File: src/rtl/seq_defs.sv
// Shared definitions for the switch-driven instruction entry sequencer:
// FSM state encodings, the default debounce length and the latched-field record.
package seq_defs;

  localparam int DEBOUNCE_CYCLES_DEF = 500000;

  localparam logic [1:0] S_REG  = 2'd0;
  localparam logic [1:0] S_OP   = 2'd1;
  localparam logic [1:0] S_IMM  = 2'd2;
  localparam logic [1:0] S_EXEC = 2'd3;

  typedef struct packed {
    logic [3:0]  rdest;
    logic [3:0]  rsrc;
    logic [4:0]  opcode;
    logic        imm_s;
    logic [15:0] imm_val;
  } seq_fields_t;

  // Successor of S_OP depends on whether an immediate operand follows.
  function automatic logic [1:0] op_next_state(input logic imm_sel);
    return imm_sel ? S_IMM : S_EXEC;
  endfunction

endpackage

File: src/rtl/btn_debounce.sv
// Active-low push button conditioner: 2-flop synchronizer, stable-level
// debounce counter and a single-cycle press pulse on each accepted 1->0 change.
module btn_debounce
  import seq_defs::*;
#(
  parameter int DEBOUNCE_CYCLES = DEBOUNCE_CYCLES_DEF
) (
  input  logic clk,
  input  logic rst,
  input  logic btn_raw_n,
  output logic press
);

  localparam int CNT_W = (DEBOUNCE_CYCLES < 2) ? 1 : $clog2(DEBOUNCE_CYCLES + 1);
  localparam logic [CNT_W-1:0] CNT_LAST = CNT_W'(DEBOUNCE_CYCLES - 1);

  logic [1:0]       sync_q, sync_d;
  logic [CNT_W-1:0] cnt_q, cnt_d;
  logic             db_q, db_d;
  logic             db_dly_q, db_dly_d;
  logic [1:0]       settle_q, settle_d;
  logic             arm_q, arm_d;
  logic             press_q, press_d;

  always_comb begin
    sync_d   = {sync_q[0], btn_raw_n};
    cnt_d    = '0;
    db_d     = db_q;
    db_dly_d = db_q;
    // A differing level must persist for DEBOUNCE_CYCLES samples; any
    // return to the accepted level drops the count back to zero.
    if (sync_q[1] != db_q) begin
      if (cnt_q == CNT_LAST) begin
        db_d = sync_q[1];
      end else begin
        cnt_d = cnt_q + CNT_W'(1);
      end
    end
    // Arming requires a genuinely released button once the synchronizer holds
    // real samples, so a button held through reset never yields a press.
    settle_d = {settle_q[0], 1'b1};
    arm_d    = arm_q | (settle_q[1] & sync_q[1]);
    press_d  = arm_q & db_dly_q & ~db_q;
  end

  always_ff @(posedge clk or posedge rst) begin
    if (rst) begin
      sync_q   <= 2'b11;
      cnt_q    <= '0;
      db_q     <= 1'b1;
      db_dly_q <= 1'b1;
      settle_q <= 2'b00;
      arm_q    <= 1'b0;
      press_q  <= 1'b0;
    end else begin
      sync_q   <= sync_d;
      cnt_q    <= cnt_d;
      db_q     <= db_d;
      db_dly_q <= db_dly_d;
      settle_q <= settle_d;
      arm_q    <= arm_d;
      press_q  <= press_d;
    end
  end

  assign press = press_q;

endmodule

File: src/rtl/input_sequencer.sv
// Steps the operator through destination/source, opcode, optional immediate
// and execute entries on debounced button presses, latching switch fields.
module input_sequencer
  import seq_defs::*;
#(
  parameter int DEBOUNCE_CYCLES = DEBOUNCE_CYCLES_DEF
) (
  input  logic        clk,
  input  logic        rst,
  input  logic [9:0]  data_input,
  input  logic        btn_n,
  input  logic        btn_clr_n,
  output logic [3:0]  RdestLoc,
  output logic [3:0]  RsrcLoc,
  output logic [4:0]  OpCode,
  output logic        Imm_s,
  output logic [15:0] imm_val,
  output logic        En,
  output logic [1:0]  step
);

  logic        nxt_evt;
  logic        clr_evt;
  logic [1:0]  state_q, state_d;
  seq_fields_t fields_q, fields_d;
  logic        en_q, en_d;

  btn_debounce #(
    .DEBOUNCE_CYCLES(DEBOUNCE_CYCLES)
  ) u_btn_next (
    .clk       (clk),
    .rst       (rst),
    .btn_raw_n (btn_n),
    .press     (nxt_evt)
  );

  btn_debounce #(
    .DEBOUNCE_CYCLES(DEBOUNCE_CYCLES)
  ) u_btn_clr (
    .clk       (clk),
    .rst       (rst),
    .btn_raw_n (btn_clr_n),
    .press     (clr_evt)
  );

  always_comb begin
    state_d  = state_q;
    fields_d = fields_q;
    en_d     = 1'b0;
    // Clear wins over a coincident next press and never touches the fields.
    if (clr_evt) begin
      state_d = S_REG;
    end else if (nxt_evt) begin
      case (state_q)
        S_REG: begin
          fields_d.rdest = data_input[9:6];
          fields_d.rsrc  = data_input[3:0];
          state_d        = S_OP;
        end
        S_OP: begin
          fields_d.opcode = data_input[4:0];
          fields_d.imm_s  = data_input[9];
          state_d         = op_next_state(data_input[9]);
        end
        S_IMM: begin
          fields_d.imm_val = {6'b0, data_input};
          state_d          = S_EXEC;
        end
        default: begin
          en_d    = 1'b1;
          state_d = S_REG;
        end
      endcase
    end
  end

  always_ff @(posedge clk or posedge rst) begin
    if (rst) begin
      state_q  <= S_REG;
      fields_q <= '0;
      en_q     <= 1'b0;
    end else begin
      state_q  <= state_d;
      fields_q <= fields_d;
      en_q     <= en_d;
    end
  end

  assign RdestLoc = fields_q.rdest;
  assign RsrcLoc  = fields_q.rsrc;
  assign OpCode   = fields_q.opcode;
  assign Imm_s    = fields_q.imm_s;
  assign imm_val  = fields_q.imm_val;
  assign En       = en_q;
  assign step     = state_q;

endmodule

File: config.mk
export PLATFORM = ihp-sg13g2
export DESIGN_NAME = input_sequencer
export DESIGN_NICKNAME = d
export VERILOG_FILES = /design/src/rtl/seq_defs.sv /design/src/rtl/btn_debounce.sv /design/src/rtl/input_sequencer.sv
export SDC_FILE = /design/constraint.sdc
export NUM_CORES = 1
export LEC_CHECK = 0
export ABC_AREA = 1
export BUFFER_PORTS_ARGS = -buffer_cell sg13g2_buf_4
export CAP_MARGIN = 20
export CORE_MARGIN = 24
export CORE_UTILIZATION = 30
export CTS_CLUSTER_SIZE = 5
export DETAILED_ROUTE_END_ITERATION = 8
export SYNTH_ARGS = -nofsm -noshare
export SYNTH_HDL_FRONTEND = slang
export SYNTH_SLANG_ARGS = --single-unit
export TNS_END_PERCENT = 5
File: constraint.sdc
create_clock -name clk -period 2.8 [get_ports clk]
set_input_delay 0 -clock clk [delete_from_list [all_inputs] [get_ports clk]]
set_output_delay 0 -clock clk [all_outputs]
set_load 0.1 [all_outputs]
File: ihp-sg13g2_excerpts/config.mk
# Some lines of ihp-sg13g2/config.mk
# The design's config.mk overrides what is set with ?=.
export DONT_USE_CELLS += \
sg13g2_lgcp_1 \
sg13g2_sighold \
sg13g2_slgcp_1 \
sg13g2_dfrbp_2
export CORE_MARGIN ?= 17.5
export PLACE_DENSITY ?= 0.65
export MIN_ROUTING_LAYER    ?= Metal2
export MAX_ROUTING_LAYER    ?= Metal5
File: ihp-sg13g2_excerpts/tech.lef
# Some lines of ihp-sg13g2/lef/sg13g2_tech.lef
LAYER Metal2
  TYPE ROUTING ;
  DIRECTION VERTICAL ;
  PITCH 0.48 ;
  WIDTH 0.20 ;
END Metal2
LAYER Metal3
  TYPE ROUTING ;
  DIRECTION HORIZONTAL ;
  PITCH 0.42 ;
  WIDTH 0.20 ;
END Metal3
LAYER Metal4
  TYPE ROUTING ;
  DIRECTION VERTICAL ;
  PITCH 0.48 ;
  WIDTH 0.20 ;
END Metal4
LAYER Metal5
  TYPE ROUTING ;
  DIRECTION HORIZONTAL ;
  PITCH 0.42 ;
  WIDTH 0.20 ;
END Metal5
# Some lines of ihp-sg13g2/lef/sg13g2_stdcell.lef
SITE CoreSite
  CLASS CORE ;
  SIZE 0.48 BY 3.78 ;
END CoreSite
File: ihp-sg13g2_excerpts/setRC.tcl
# Some lines of ihp-sg13g2/setRC.tcl
# kohm/um and pF/um, for estimates until the routed wires are extracted.
set_layer_rc -layer Metal2 -resistance 2.53519E-03 -capacitance 1.69121E-04
set_layer_rc -layer Metal3 -resistance 1.54329E-03 -capacitance 1.82832E-04
set_layer_rc -layer Metal4 -resistance 6.31424E-04 -capacitance 1.66454E-04
set_layer_rc -layer Metal5 -resistance 6.84051E-04 -capacitance 8.57431E-05
set_wire_rc -signal -resistance 2.07259E-03 -capacitance 1.73072E-04
set_wire_rc -clock -resistance 2.48603E-03 -capacitance 1.44812E-04
File: ihp-sg13g2_excerpts/cells.lib
/* Parts of the Liberty data used for synthesis and timing (excerpt, values as in the source). It
   holds, for a selection of cell families, the type with the most instances after synthesis (run
   1). It also covers part of the worst setup path after layout (run 1). Delay tables are given for
   some arcs of that path. Everything else is left out. */
/* ihp-sg13g2/lib/sg13g2_stdcell_typ_1p20V_25C.lib */
library (sg13g2_stdcell_typ_1p20V_25C) {
  delay_model : table_lookup;
  capacitive_load_unit (1,pf);
  leakage_power_unit : "1pW";
  time_unit : "1ns";
  voltage_unit : "1V";
  input_threshold_pct_fall : 50;
  input_threshold_pct_rise : 50;
  nom_temperature : 25;
  nom_voltage : 1.2;
  output_threshold_pct_fall : 50;
  output_threshold_pct_rise : 50;
  slew_lower_threshold_pct_fall : 20;
  slew_lower_threshold_pct_rise : 20;
  slew_upper_threshold_pct_fall : 80;
  slew_upper_threshold_pct_rise : 80;
  operating_conditions (sg13g2_stdcell_typ_1p20V_25C) {
    process : 1;
    temperature : 25;
    voltage : 1.2;
  }
  lu_table_template (TIMING_DELAY_7x7ds1) {
    variable_1 : input_net_transition;
    variable_2 : total_output_net_capacitance;
  }
  cell (sg13g2_a21oi_1) {
    area : 9.072;
    pin (Y) {
      direction : "output";
      function : "!((A1*A2)+B1)";
      timing () {
        related_pin : "A2";
        timing_sense : negative_unate;
        timing_type : combinational;
        cell_rise (TIMING_DELAY_7x7ds1) {
          index_1 ("0.0186, 0.0966, 0.174, 0.3294, 0.6408, 1.263, 2.5074");
          index_2 ("0.001, 0.0234, 0.039, 0.0648, 0.108, 0.18, 0.3");
          values ( \
            "0.0549455, 0.186451, 0.276798, 0.42621, 0.675843, 1.09195, 1.7847", \
            "0.0831245, 0.219637, 0.310125, 0.459486, 0.709508, 1.12567, 1.81979", \
            "0.100136, 0.247476, 0.338835, 0.488364, 0.738427, 1.15533, 1.84734", \
            "0.12236, 0.296557, 0.393826, 0.546295, 0.796906, 1.21322, 1.90683", \
            "0.149599, 0.375366, 0.487611, 0.654506, 0.914106, 1.33362, 2.02739", \
            "0.180584, 0.486707, 0.627909, 0.826543, 1.11728, 1.56075, 2.26428", \
            "0.221985, 0.635455, 0.826465, 1.08257, 1.43728, 1.94731, 2.70578" \
          );
        }
      }
    }
    pin (A1) {
      direction : "input";
      capacitance : 0.00301392;
    }
    pin (A2) {
      direction : "input";
      capacitance : 0.00304949;
    }
    pin (B1) {
      direction : "input";
      capacitance : 0.00287829;
    }
  }
  cell (sg13g2_dfrbpq_1) {
    area : 48.9888;
    cell_leakage_power : 510.516;
    pin (Q) {
      direction : "output";
      function : "IQ";
    }
    pin (CLK) {
      direction : "input";
      capacitance : 0.00276968;
    }
    pin (D) {
      direction : "input";
      capacitance : 0.00141962;
    }
    pin (RESET_B) {
      direction : "input";
      capacitance : 0.00508666;
    }
    ff (IQ,IQN) {
      clear : "RESET_B'";
      clocked_on : "CLK";
      next_state : "D";
    }
  }
  cell (sg13g2_inv_1) {
    area : 5.4432;
    cell_leakage_power : 63.0032;
    pin (Y) {
      direction : "output";
      function : "!(A)";
    }
    pin (A) {
      direction : "input";
      capacitance : 0.00286745;
    }
  }
  cell (sg13g2_nand2_1) {
    area : 7.2576;
    pin (Y) {
      direction : "output";
      function : "!(A*B)";
      timing () {
        related_pin : "A";
        timing_sense : negative_unate;
        timing_type : combinational;
        cell_fall (TIMING_DELAY_7x7ds1) {
          index_1 ("0.0186, 0.0966, 0.174, 0.3294, 0.6408, 1.263, 2.5074");
          index_2 ("0.001, 0.0234, 0.039, 0.0648, 0.108, 0.18, 0.3");
          values ( \
            "0.0301493, 0.124142, 0.187883, 0.29313, 0.469409, 0.762919, 1.25192", \
            "0.0529312, 0.165599, 0.230177, 0.335584, 0.511926, 0.805905, 1.2946", \
            "0.0657727, 0.201198, 0.27019, 0.377409, 0.55381, 0.84744, 1.33675", \
            "0.083334, 0.257155, 0.338092, 0.455491, 0.636576, 0.930417, 1.41947", \
            "0.108238, 0.339725, 0.442995, 0.58445, 0.789091, 1.09727, 1.58804", \
            "0.142924, 0.458353, 0.594399, 0.778627, 1.03151, 1.38982, 1.91688", \
            "0.191579, 0.617376, 0.80621, 1.05328, 1.38733, 1.84044, 2.47157" \
          );
        }
      }
    }
    pin (A) {
      direction : "input";
      capacitance : 0.00288593;
    }
    pin (B) {
      direction : "input";
      capacitance : 0.00297812;
    }
  }
  cell (sg13g2_nor2_1) {
    area : 7.2576;
    cell_leakage_power : 82.9235;
    pin (Y) {
      direction : "output";
      function : "!(A+B)";
    }
    pin (A) {
      direction : "input";
      capacitance : 0.00304068;
    }
    pin (B) {
      direction : "input";
      capacitance : 0.00291906;
    }
  }
  cell (sg13g2_nor2_2) {
    area : 10.8864;
    pin (Y) {
      direction : "output";
      function : "!(A+B)";
      timing () {
        related_pin : "B";
        timing_sense : negative_unate;
        timing_type : combinational;
        cell_rise (TIMING_DELAY_7x7ds1) {
          index_1 ("0.0186, 0.0966, 0.174, 0.3294, 0.6408, 1.263, 2.5074");
          index_2 ("0.001, 0.0234, 0.039, 0.0648, 0.108, 0.18, 0.3");
          values ( \
            "0.0310609, 0.0993172, 0.144975, 0.219761, 0.344584, 0.552478, 0.899323", \
            "0.0515849, 0.133242, 0.179925, 0.255235, 0.380412, 0.588677, 0.935714", \
            "0.062146, 0.161613, 0.212425, 0.289809, 0.415365, 0.623506, 0.970105", \
            "0.0767924, 0.204997, 0.266687, 0.354271, 0.486423, 0.696637, 1.04305", \
            "0.0960221, 0.26652, 0.346924, 0.456857, 0.612191, 0.839146, 1.19266", \
            "0.121341, 0.34647, 0.454533, 0.599503, 0.797765, 1.07213, 1.46405", \
            "0.153764, 0.45101, 0.594452, 0.790402, 1.05603, 1.41106, 1.90204" \
          );
        }
      }
    }
    pin (A) {
      direction : "input";
      capacitance : 0.00580332;
    }
    pin (B) {
      direction : "input";
      capacitance : 0.00560432;
    }
  }
}
# Yosys cells after proc, flatten, opt, wreduce, memory -nomap -nowiden
# Index checks and enable logic that the tools add are counted.
# word_totals
inputBits	14
ramBits	0
latchBits	0
out_inout_bits	33
mem_bits_ro	0
regBits	81
mem_count	0
# op_classes
muxes	11
reduce_logical	8
mul	0
n_div	0
shift	0
addsub	2
bitwise	11
order_cmp	0
n_eq_ne	6
# ops
op	n
19-bit 2-to-1 mux	4
19-bit by 1-bit adder with 19-bit output, second input constant	2
19-bit == test, second input constant	2
3-bit AND reduction	3
1-bit bitwise AND	6
2-bit case mux with 3 select lines	1
1-bit 2-to-1 mux	4
2-bit 2-to-1 mux	2
2-bit AND reduction	2
1-bit NOT	3
3-bit OR reduction	1
2-bit by 1-bit == test with 1-bit output, second input constant	1
2-bit == test, second input constant	1
2-bit logical NOT	1
1-bit != test	2
1-bit bitwise OR	2
2-bit nonzero test	1

# Longest topological paths before layout
# Gate-level depths: netlist (run 1).
# depth
depth_word	5
depth_mapped	10
ltp_nobuf	10

# Modules after synthesis
# Synthesis (run 1) repeated with hierarchy kept, for this count alone.
# unflattened
cells_unflattened	370
hier_area_um2	6424.8
# modules_own_cells
mod	cells_each	area_each_um2	n_inst
btn_debounce	119	2108.3	2
input_sequencer	132	2208.1	1

# Worst setup path after synthesis (run 1)
# OpenSTA, ideal clock, no wires.
# synth_timing
kind	register -> register
startpoint	reg u_btn_clr.cnt_q[0]
endpoint	reg u_btn_clr.cnt_q[18]
path_stages_with_launch	11
period_less_slack_ps	1467
setup_ps	119
arrival_time_ps	1348
n_path_buf	0
setup_slack_ps	1333
cell_sequence	dfrbpq_1 nand3_1 nor3_2 nand4_1 nor3_2 nand4_1 nor3_2 inv_2 nor3_2 nor2_1 nor2_2
# synth_via
elab_chain_len	3
# synth_rtl
element	line	source
from (decl)	btn_debounce.sv:18	logic [CNT_W-1:0] cnt_q, cnt_d;
from (signal assigned)	btn_debounce.sv:57	cnt_q <= cnt_d;
19-bit by 1-bit adder with 19-bit output / 19-bit == test (equally long branches)	btn_debounce.sv:36, btn_debounce.sv:33	
19-bit 2-to-1 mux (*)	btn_debounce.sv:33	if (cnt_q == CNT_LAST) begin
19-bit 2-to-1 mux (*)	btn_debounce.sv:32	if (sync_q[1] != db_q) begin
net u_btn_clr.cnt_d[18]	btn_debounce.sv:18	
# The timed path passes the listed nets; every way through them passes the cells marked *.
# A chain may end at the register's enable or synchronous reset.

# Worst setup path in the final report (run 1)
# layout_timing
startpoint	reg u_btn_next.cnt_q[0]
endpoint	reg u_btn_next.cnt_q[17]
# layout_via
elab_chain_len	3
# layout_rtl
element	line
from (decl)	btn_debounce.sv:18
from (signal assigned)	btn_debounce.sv:57
19-bit by 1-bit adder with 19-bit output / 19-bit == test (equally long branches)	btn_debounce.sv:36, btn_debounce.sv:33
19-bit 2-to-1 mux (*)	btn_debounce.sv:33
19-bit 2-to-1 mux (*)	btn_debounce.sv:32
net u_btn_next.cnt_d[17]	btn_debounce.sv:18
# Marks and branches as above.

# Cells and area after synthesis (run 1), for the excerpt's cell types
# synth_cell_usage
cell_type	n	area_um2
dfrbpq_1	79	3870.1
inv_1	57	310.3
nor2_1	43	312.1
nand2_1	40	290.3
nor2_2	3	32.7
a21oi_1	1	9.1
types not in the excerpt (17)	122	1199.3
all cells	345	6023.8

# Slew, load and delay along the final worst setup path (run 1)
# Loads are pin plus wire capacitance. Wire resistance can move a delay away from a plain table lookup.
# layout_launch
kind	register -> register
launch_clk_at_ns	0.2884
# layout_arcs
cell_type	arc	edges	wire_delay_in_ns	in_slew_ns	fanout	load_pF	arc_delay_ns
dfrbpq_1	CLK to Q	rise to rise	0.0000	0.0266	3	0.0158	0.2031
nand2_2	A to Y	rise to fall	0.0001	0.0722	3	0.0146	0.0762
nor3_2	C to Y	fall to rise	0.0001	0.0614	5	0.0221	0.1559
nand4_1	A to Y	rise to fall	0.0002	0.1702	3	0.0140	0.2170
nor3_2	C to Y	fall to rise	0.0001	0.1967	4	0.0156	0.1615
nand4_1	A to Y	rise to fall	0.0002	0.1488	3	0.0140	0.2093
nor3_2	C to Y	fall to rise	0.0001	0.1936	4	0.0170	0.1679
nand2_1	A to Y	rise to fall	0.0002	0.1561	2	0.0101	0.1155
nor2_2	B to Y	fall to rise	0.0000	0.0890	4	0.0173	0.1080
nand2_1	A to Y	rise to fall	0.0002	0.0953	2	0.0069	0.0821
a21oi_1	A2 to Y	fall to rise	0.0000	0.0615	1	0.0034	0.0846
# layout_path_end
arrival_time_ns	1.8710
t_required_ns	2.9662
setup_slack_ns	1.0953

==> results.yml, run 1 <==
timing:
  finalSetupViolations: 0
  tcrit_tclk_final: 0.609
  clock_skew_ns: 0.0109
  min_period_ns: 1.70
  hold_fails_final_rpt: 0
  transition_time_at_the_pin_with_the_least_slew_margin_ns: 0.334
  timing.fmax_mhz: 587
  slew_viol_final: 0
  max-slew-margin-rel: 0.867
  unrepaired_setup_endpoints_after_global_routing: "false"
  final.setup.tns_ns: 0
  drv_fanout: 1
grt:
  grt_pass1_wl_um: 15600
  grt_antenna_before_repair: 0
  grt_overflow_total: 0
  vias_in_the_first_global_route: 2610
  largest_net_degree_at_the_start_of_global_routing: 17
  grt_usage: 0.0376
status:
  failed_checks: "fanout limit"
  status: "complete, but fails checks"
setup_path:
  crit_path_top_delay_cell: "sg13g2_nand4_1"
  critPathKind: "reg -> reg"
  crit_path_max_incr_delay_ns: 0.22
  timing.critical_path.mode_cell: "sg13g2_nor3_2"
  worst_setup_path_start_kind: "flip-flop"
  cp_max_fo: 5
  crit_path_cell_trace: "nand2_2 -> nor3_2 -> nand4_1 -> nor3_2 -> nand4_1 -> nor3_2 -> nand2_1 -> nor2_2 -> nand2_1 -> a21oi_1"
  timing.critical_path.arrival_ns: 1.87
  worstSetupEndpointType: "flip-flop"
  worst_path_required_time_ns: 2.97
cts:
  tritoncts: "done"
  ctsLongestPathBuffers: 2
  cts.reportedPaths.clkPinSlew_ns: 0.03
  ctsResizeCount: 0
  clock_insertion_delay_at_the_later_pin_of_the_skew_report_ns: 0.29
  cts_inserted_buffers: 17
  clock_tree.htree_level_count: 4
  clock-sinks: 79
  ctsRootBufferMaster: "sg13g2_buf_8"
routing:
  metal2Wirelength_um: 4700
  drt-vias-per-instance: 5.75
  drt_first_iter_violations: 113
  metal4WireLength_um: 89
  metal3RoutedLength_um: 4760
  routed_wl_um: 9540
  drt_first_pass_iters: 4
  route.detailed.wl_per_inst_um: 22.3
  drc: 0
  drt.antenna.violating_nets: 0
  vias: 2459
die:
  initial_util: 0.313
  height_of_the_die_um: 190
  n_tap_cell: 0
  row_count: 36
  core_area_um2: 19300
  die_w_um: 190
  die_area_um2: 36000
  boundaryPins: 47
synthesis:
  mappedNetlistArea_um2: 6020
  area_share_of_xor_xnor_cells_in_the_synthesized_design: 0.00482
  synth_compound_gate_area_share: 0.0443
  yosys_register_bits: 79
  synthCells: 345
  synth.area.mux_share: 0.00904
  synth.most_common_cell: "sg13g2_dfrbpq_1"
  synth.yosys.seq_area_share: 0.642
  yosys-top-cells-count: "sg13g2_dfrbpq_1 (79), sg13g2_inv_1 (57), sg13g2_nor2_1 (43), sg13g2_nand2_1 (40), sg13g2_nor3_1 (37)"
  synth.top_cells.by_area: "sg13g2_dfrbpq_1 (64%), sg13g2_nor3_1 (5.6%), sg13g2_nor2_1 (5.2%), sg13g2_inv_1 (5.2%), sg13g2_nand2_1 (4.8%)"
  synth_warnings: 1
  post_syn_area_per_cell_um2: 17.5
  synth_comb_area_leader: "simple AND/OR/NAND/NOR gates"
  synth_ff_type: "sg13g2_dfrbpq_1"
  synth_simple_gate_area_share: 0.229
  post-synth-top-area-cell: "sg13g2_dfrbpq_1"
  synth.top_cell.area_share: 0.642
  netlist-cell-type-count: 23
place:
  detailedPlacementHpwl_um: 7250
  placed_cell_area_um2: 6690
  buffer_ports.inserted: 40
  place.gp.congestion: 0.547
finish:
  stdcell_area_um2: 7660
  area_growth_syn_to_layout_pct: 27.1
  number_of_antenna_diodes: 0
  nets: 443
  drive_gt1_frac: 0.164
pwr:
  power.static_leakage_nw: 783
  ir_drop_uv: 5530
  power_density_nw_per_um2: 361
hold_path:
  hold_path.class: "reg -> reg"
job:
  drv.max_cap_violation_count: 0
==> sequential cells by signal, summed over array words and instances (netlist names), 4 cells and up <==
signal            flops
RdestLoc              4
u_btn_clr.cnt_q      19
imm_val              10
OpCode                5
RsrcLoc               4
u_btn_next.cnt_q     19
==> stage by stage <==
step,setup WS (ns),hold slack (ns),total power [W],cells,utilization
3_3_place_gp,1.19,0.127,0.00156,397,0.347
2_1_floorplan,1.22,0.0508,0.00154,350,-
3_5_place_dp,1.12,0.127,0.00156,397,0.347
5_1_grt,0.855,0.203,0.00283,428,0.397
6_report,1.10,0.196,0.00276,428,0.397
4_1_cts,1.10,0.197,0.00278,428,0.397
==> critical path: cells and delay by family (launching register included) <==
| family | cells | cell delay [ns] |
|---|---|---|
| AOI/OAI and AO/OA | 1 | 0.08 |
| and+or+nand+nor | 9 | 1.31 |
| DFF | 1 | 0.20 |
==> per-layer routing <==
metal	track usage	share of wire
Metal4	0	0.0093
Metal2	0.0875	0.49
Metal3	0.0650	0.50
Metal5	0	0
==> layout make-up <==
type	count	area (um^2)
tie	7	50.8
inverter	58	318
fill	1155	11600
timing repair buffer	73	938
clock buffer	17	749
sequential	79	3870
multi-input combinational	193	1730
clock inverter	1	5.44
==> path summary, 6_finish.rpt <==
kind                            slack, ns                        endpoint                            from  cells after the start
max in group asynchronous            1.59             step[0]$_DFFE_PP0P_                             rst                      7
worst max-delay path                 1.10  u_btn_next.cnt_q[17]$_DFF_PP0_   u_btn_next.cnt_q[0]$_DFF_PP0_                     10
min in group asynchronous            0.37    u_btn_clr.cnt_q[6]$_DFF_PP0_                             rst                      3
worst max register to register       1.10  u_btn_next.cnt_q[17]$_DFF_PP0_   u_btn_next.cnt_q[0]$_DFF_PP0_                     10
worst min-delay path                 0.20  u_btn_next.sync_q[1]$_DFF_PP1_  u_btn_next.sync_q[0]$_DFF_PP1_                      0
worst min register to register       0.20  u_btn_next.sync_q[1]$_DFF_PP1_  u_btn_next.sync_q[0]$_DFF_PP1_                      0
==> power breakdown <==
part	switching (W)	total, W	internal (W)
Clock	0.000344	0.00120	0.000854
Sequential	0.00000398	0.00149	0.00148
Combinational	0.0000482	0.0000745	0.0000263
==> cells in the final DEF, fill, tap and decap left out, types with 13 or more instances in the layout <==
cell / instances
sg13g2_buf_1: 20
sg13g2_buf_16: 16
sg13g2_buf_4: 40
sg13g2_dfrbpq_1: 79
sg13g2_dlygate4sd3_1: 13
sg13g2_inv_1: 58
sg13g2_nand2_1: 40
sg13g2_nor2_1: 43
sg13g2_nor3_1: 37
sg13g2_o21ai_1: 27
==> cell families (layout without fill, tap and decap cells) <==
logic type	count (synthesis)	in the layout
AND/OR/NAND/NOR	159	159
flip-flops	79	79
buffers and inverters	71	149
AO/OA/AOI/OAI	29	29
multiplexers	3	3
other	2	7
XOR/XNOR	2	2
==> what timing repair did <==
item / 4_1_cts / 5_1_grt
endpoints found under the hold margin: 29 / 0
hold buffers: 13 / 0
setup buffers: 0 / 0
Note: power is estimated with default switching activity, not from simulation.
==> inputs of run 2 (changes only) <==
==> constraint.sdc (replaced) <==
create_clock -name clk -period 1.6 [get_ports clk]
set_input_delay 0 -clock clk [delete_from_list [all_inputs] [get_ports clk]]
set_output_delay 0 -clock clk [all_outputs]
set_load 0.1 [all_outputs]
==> results.yml, run 2 (synthesis gave the netlist of run 1 again) <==
timing:
  worst_setup_margin_ns: 0.0598
  finalSetupViolations: 0
  unrepaired_setup_endpoints_after_global_routing: "true"
  tcrit_tclk_final: 0.963
  slew_viol_final: 0
  hold_fails_final_rpt: 0
  drv_fanout: 1
  min_period_ns: 1.54
  max-slew-margin-rel: 0.876
  transition_time_at_the_pin_with_the_least_slew_margin_ns: 0.310
  timing.fmax_mhz: 649
  clock_skew_ns: 0.00988
pwr:
  power.share.switching: 0.143
  power.sequential.fraction: 0.539
  power.net_switching_w: 0.000690
  intPower_w: 0.00414
  combinationalPowerShare: 0.027
  ir_drop_uv: 12200
  power.static_leakage_nw: 776
  clkPwrFrac: 0.434
  power_density_nw_per_um2: 622
die:
  core_area_um2: 19300
  initial_util: 0.313
  row_count: 36
  n_tap_cell: 0
  die_w_um: 190
  boundaryPins: 47
  height_of_the_die_um: 190
  die_area_um2: 36000
routing:
  metal3RoutedLength_um: 4770
  drt.antenna.violating_nets: 0
  metal2Wirelength_um: 4710
  vias: 2475
  drc: 0
  routed_wl_um: 9540
  route.detailed.wl_per_inst_um: 21.6
  drt_first_iter_violations: 109
  drt-vias-per-instance: 5.60
  drt_first_pass_iters: 4
  metal4WireLength_um: 61
grt:
  largest_net_degree_at_the_start_of_global_routing: 17
  grt_antenna_before_repair: 0
  grt_pass1_wl_um: 15600
  grt_usage: 0.0372
  vias_in_the_first_global_route: 2577
  grt_overflow_total: 0
cts:
  cts.reportedPaths.clkPinSlew_ns: 0.03
  clock_tree.htree_level_count: 4
  clock-sinks: 79
  clock_insertion_delay_at_the_later_pin_of_the_skew_report_ns: 0.29
  ctsLongestPathBuffers: 2
  cts_inserted_buffers: 17
  tritoncts: "done"
  ctsRootBufferMaster: "sg13g2_buf_8"
status:
  status: "complete, but fails checks"
  failed_checks: "fanout limit"
finish:
  multiInputGateArea_um2: 1730
  area_of_all_sequential_standard_cells_um2: 3870
  mostFrequentLayoutCell: "sg13g2_dfrbpq_1"
  drive_gt1_frac: 0.172
  number_of_antenna_diodes: 0
  layout.cells.most_common_list: "sg13g2_dfrbpq_1 (77), sg13g2_inv_1 (58), sg13g2_nor2_1 (43)"
  area_growth_syn_to_layout_pct: 28.9
  final_util: 0.403
  nets: 457
  fillers: 1164
place:
  place.gp.congestion: 0.555
  pre_cts_ws_ns: 0.0100
  detailedPlacementHpwl_um: 7410
  buffer_ports.inserted: 40
hold_path:
  hold_path.class: "in -> async"
setup_path:
  critical_path.reg2reg.endpoint: "u_btn_next.cnt_q[18]$_DFF_PP0_"
  ff2ff_setup_slack_ns: 0.06
  worst_path_required_time_ns: 1.76
  critPathKind: "reg -> reg"
  timing.critical_path.arrival_ns: 1.70
  reg2reg_depth: 11
  worstSetupEndpointType: "flip-flop"
  startpoint_of_the_worst_register_to_register_path: "u_btn_next.cnt_q[0]$_DFF_PP0_"
  worst_setup_path_start_kind: "flip-flop"
  cp_max_fo: 3
  critPathLaunch: "u_btn_next.cnt_q[0]$_DFF_PP0_"
job:
  drv.max_cap_violation_count: 0
run 2: cell types whose count changed in the layout (fill, tap and decap cells not counted):
cell and delta:
sg13g2_nand2_1 -1, sg13g2_buf_1 +12, sg13g2_nand2_2 +1, sg13g2_dlygate4sd3_1 -1
sg13g2_dfrbpq_1 -2, sg13g2_buf_2 +3, sg13g2_dfrbpq_2 +2
run 2: worst max-delay path by stage:
stage          slack (ns)                              to  cells past startpoint
5_1_grt             -0.07  u_btn_next.cnt_q[18]$_DFF_PP0_                     11
3_5_place_dp         0.01  u_btn_next.cnt_q[17]$_DFF_PP0_                     10
6_report             0.06  u_btn_next.cnt_q[18]$_DFF_PP0_                     11
2_1_floorplan        0.02                    En$_DFF_PP0_                      1
4_1_cts              0.02  u_btn_next.cnt_q[17]$_DFF_PP0_                     10
3_3_place_gp         0.16   u_btn_clr.cnt_q[18]$_DFF_PP0_                     10
run 2: final cells by class:
cell class / count / share of cell area
inverter: 58 / 0.0409
tie: 7 / 0.00654
clock inverter: 1 / 0.000701
multi-input combinational: 193 / 0.223
timing repair buffer: 87 / 0.133
clock buffer: 17 / 0.0965
sequential: 79 / 0.499
run 2: per-layer routing:
layer	global-route usage	vias up	part of all wire
Metal1	-	1347	-
Metal2	0.0843	1113	0.49
Metal3	0.0661	15	0.50
Metal4	0	0	0.0064
Metal5	0	-	0
run 2: power by group through the flow:
| stage | Combinational [W] | Sequential (W) | Clock (W) |
|---|---|---|---|
| 2_1_floorplan | 0.0000703 | 0.00263 | 0 |
| 3_3_place_gp | 0.000111 | 0.00262 | 0 |
| 3_5_place_dp | 0.000111 | 0.00262 | 0 |
| 4_1_cts | 0.000131 | 0.00260 | 0.00214 |
| 5_1_grt | 0.000143 | 0.00260 | 0.00221 |
| 6_report | 0.000132 | 0.00260 | 0.00209 |
run 2: what timing repair did:
| action | 4_1_cts | 5_1_grt |
|---|---|---|
| gates resized for setup | 0 | 4 |
| setup buffers | 0 | 9 |
| hold endpoints to repair | 27 | 0 |
| hold buffers | 12 | 0 |
| setup endpoints to repair | 0 | 8 |
run 2: critical path: stages, from the launching register on:
cell             delay, ns
sg13g2_dfrbpq_2       0.19
sg13g2_nand2_2        0.07
sg13g2_nor3_2         0.10
sg13g2_nand4_1        0.15
sg13g2_nor3_2         0.13
sg13g2_nand4_1        0.21
sg13g2_nor3_2         0.16
sg13g2_buf_2          0.12
sg13g2_nand4_1        0.12
sg13g2_nand2_1        0.07
sg13g2_nand2_1        0.05
sg13g2_nor2b_1        0.05
run 2: through the flow:
stage	power (W)	setup TNS (ns)	instances	cell area, um^2	hold WS, ns
after global placement	0.00273	0	403	6740	0.127
after floorplan	0.00270	0	350	6060	0.0508
after detailed placement	0.00273	0	403	6740	0.125
final	0.00483	0	442	7760	0.0530
after CTS	0.00487	0	433	7690	0.0520
after global routing	0.00495	-0.272	442	7760	0.0416
==> inputs of run 3 (changes only) <==
==> constraint.sdc (replaced) <==
create_clock -name clk -period 1.3 [get_ports clk]
set_input_delay 0 -clock clk [delete_from_list [all_inputs] [get_ports clk]]
set_output_delay 0 -clock clk [all_outputs]
set_load 0.1 [all_outputs]
==> results.yml, run 3 (synthesis gave the netlist of run 1 again) <==
pwr:
  power.sequential.fraction: 0.537
  power_density_nw_per_um2: 749
  ir_drop_uv: 9920
  power.static_leakage_nw: 761
  clkPwrFrac: 0.434
  intPower_w: 0.00510
  power.net_switching_w: 0.000867
  power.share.switching: 0.145
  combinationalPowerShare: 0.029
die:
  boundaryPins: 47
  initial_util: 0.313
  die_w_um: 190
  n_tap_cell: 0
  die_area_um2: 36000
  core_area_um2: 19300
  row_count: 36
  height_of_the_die_um: 190
finish:
  number_of_antenna_diodes: 0
  stdcell_area_um2: 7970
  nets: 476
  mostFrequentLayoutCell: "sg13g2_dfrbpq_1"
  area_growth_syn_to_layout_pct: 32.3
  drive_gt1_frac: 0.191
  layout.cells.most_common_list: "sg13g2_dfrbpq_1 (78), sg13g2_inv_1 (55), sg13g2_buf_1 (46)"
cts:
  cts_inserted_buffers: 17
  clock-sinks: 79
  ctsRootBufferMaster: "sg13g2_buf_8"
  cts.reportedPaths.clkPinSlew_ns: 0.03
  tritoncts: "done"
  clock_insertion_delay_at_the_later_pin_of_the_skew_report_ns: 0.29
  clock_tree.htree_level_count: 4
  ctsLongestPathBuffers: 2
setup_path:
  ff2ff_setup_slack_ns: -0.14
  critPathKind: "reg -> reg"
  worst_path_required_time_ns: 1.47
  worstSetupEndpointType: "flip-flop"
  timing.critical_path.arrival_ns: 1.61
  worst_setup_path_start_kind: "flip-flop"
  cp_max_fo: 4
routing:
  drc: 0
  metal2Wirelength_um: 5050
  drt-vias-per-instance: 5.56
  drt_first_iter_violations: 199
  metal4WireLength_um: 136
  vias: 2561
  metal3RoutedLength_um: 4810
  drt_first_pass_iters: 4
  drt.antenna.violating_nets: 0
  route.detailed.wl_per_inst_um: 21.7
  routed_wl_um: 10000
place:
  buffer_ports.inserted: 40
  place.gp.congestion: 0.539
  detailedPlacementHpwl_um: 7460
  placed_cell_area_um2: 6920
grt:
  globalRoutemetal4Util: 0.000246
  grt_antenna_before_repair: 0
  grt_overflow_total: 0
  metal2_usage: 0.0955
  busiest_layer: "Metal2"
  grt_usage: 0.0397
  globalRoutemetal3Util: 0.0662
  largest_net_degree_at_the_start_of_global_routing: 17
  grt_pass1_wl_um: 16700
  vias_in_the_first_global_route: 2733
timing:
  hold_fails_final_rpt: 0
  tcrit_tclk_final: 1.11
  fin_hold_ws_ns: 0.192
  transition_time_at_the_pin_with_the_least_slew_margin_ns: 0.251
  min_period_ns: 1.44
  drv_fanout: 1
  unrepaired_setup_endpoints_after_global_routing: "true"
  max-slew-margin-rel: 0.900
  worst_setup_margin_ns: -0.143
  finalSetupViolations: 9
  slew_viol_final: 0
  timing.fmax_mhz: 693
  clock_skew_ns: 0.00793
status:
  status: "complete, but fails checks"
  failed_checks: "fanout limit, setup timing"
job:
  drv.max_cap_violation_count: 0
hold_path:
  hold_path.class: "reg -> reg"
-- run 3: repair_timing --
item                       in CTS  in global routing
hold buffers                   13                  0
pin swaps                       1                  0
setup endpoints to repair      10                 18
gates resized for setup         3                  9
hold endpoints to repair       30                  0
setup buffers                   5                  0
-- run 3: path summary, 6_finish.rpt --
check	endpoint	cells past startpoint	startpoint
max reg2reg	u_btn_next.cnt_q[17]$_DFF_PP0_	10	u_btn_next.cnt_q[1]$_DFF_PP0_
min	u_btn_clr.settle_q[1]$_DFF_PP0_	0	u_btn_clr.settle_q[0]$_DFF_PP0_
max in group asynchronous	step[1]$_DFFE_PP0P_	5	rst
min in group asynchronous	RsrcLoc[3]$_DFFE_PP0P_	3	rst
max	u_btn_next.cnt_q[17]$_DFF_PP0_	10	u_btn_next.cnt_q[1]$_DFF_PP0_
min reg2reg	u_btn_clr.settle_q[1]$_DFF_PP0_	0	u_btn_clr.settle_q[0]$_DFF_PP0_
-- run 3: metrics by stage --
stage | std cells | setup slack, ns | utilization | power, W | TNS (ns)
final | 461 | -0.143 | 0.414 | 0.00597 | -0.813
after global routing | 461 | -0.316 | 0.414 | 0.00612 | -3.36
after CTS | 461 | -0.118 | 0.412 | 0.00601 | -0.771
after detailed placement | 425 | -0.0998 | 0.359 | 0.00338 | -0.640
after floorplan | 350 | -0.167 | - | 0.00332 | -1.02
after global placement | 425 | -0.0100 | 0.359 | 0.00337 | -0.0227
-- run 3: final cells by class --
class | count | area [um^2]
Clock buffer | 17 | 749
Clock inverter | 1 | 5.44
Fill cell | 1164 | 11300
Inverter | 58 | 323
Multi-Input combinational cell | 193 | 1760
Sequential cell | 79 | 3870
Tie cell | 7 | 50.8
Timing Repair Buffer | 106 | 1210
-- run 3: routing by layer --
| metal | share of wire | up-vias |
|---|---|---|
| Metal5 | 0 | - |
| Metal1 | - | 1392 |
| Metal3 | 0.48 | 29 |
| Metal4 | 0.014 | 0 |
| Metal2 | 0.51 | 1140 |
-- run 3: worst max-delay path, cell delays in order (launching register included) --
cell and delay [ns]:
sg13g2_dfrbpq_2 0.19, sg13g2_nand2_2 0.06, sg13g2_nor3_2 0.09, sg13g2_nand4_1 0.16, sg13g2_nor3_2 0.13, sg13g2_nand4_1 0.18
sg13g2_nor3_2 0.16, sg13g2_nand2_2 0.09, sg13g2_nor2_2 0.09, sg13g2_nand2_1 0.08, sg13g2_a21oi_1 0.08
-- run 3: power by group through the flow --
stage	combinational [W]	sequential, W	clock (W)
detailed placement	0.000149	0.00323	0
floorplan	0.0000866	0.00323	0
global route	0.000191	0.00320	0.00272
global placement	0.000148	0.00323	0
finish	0.000174	0.00320	0.00259
CTS	0.000175	0.00320	0.00263
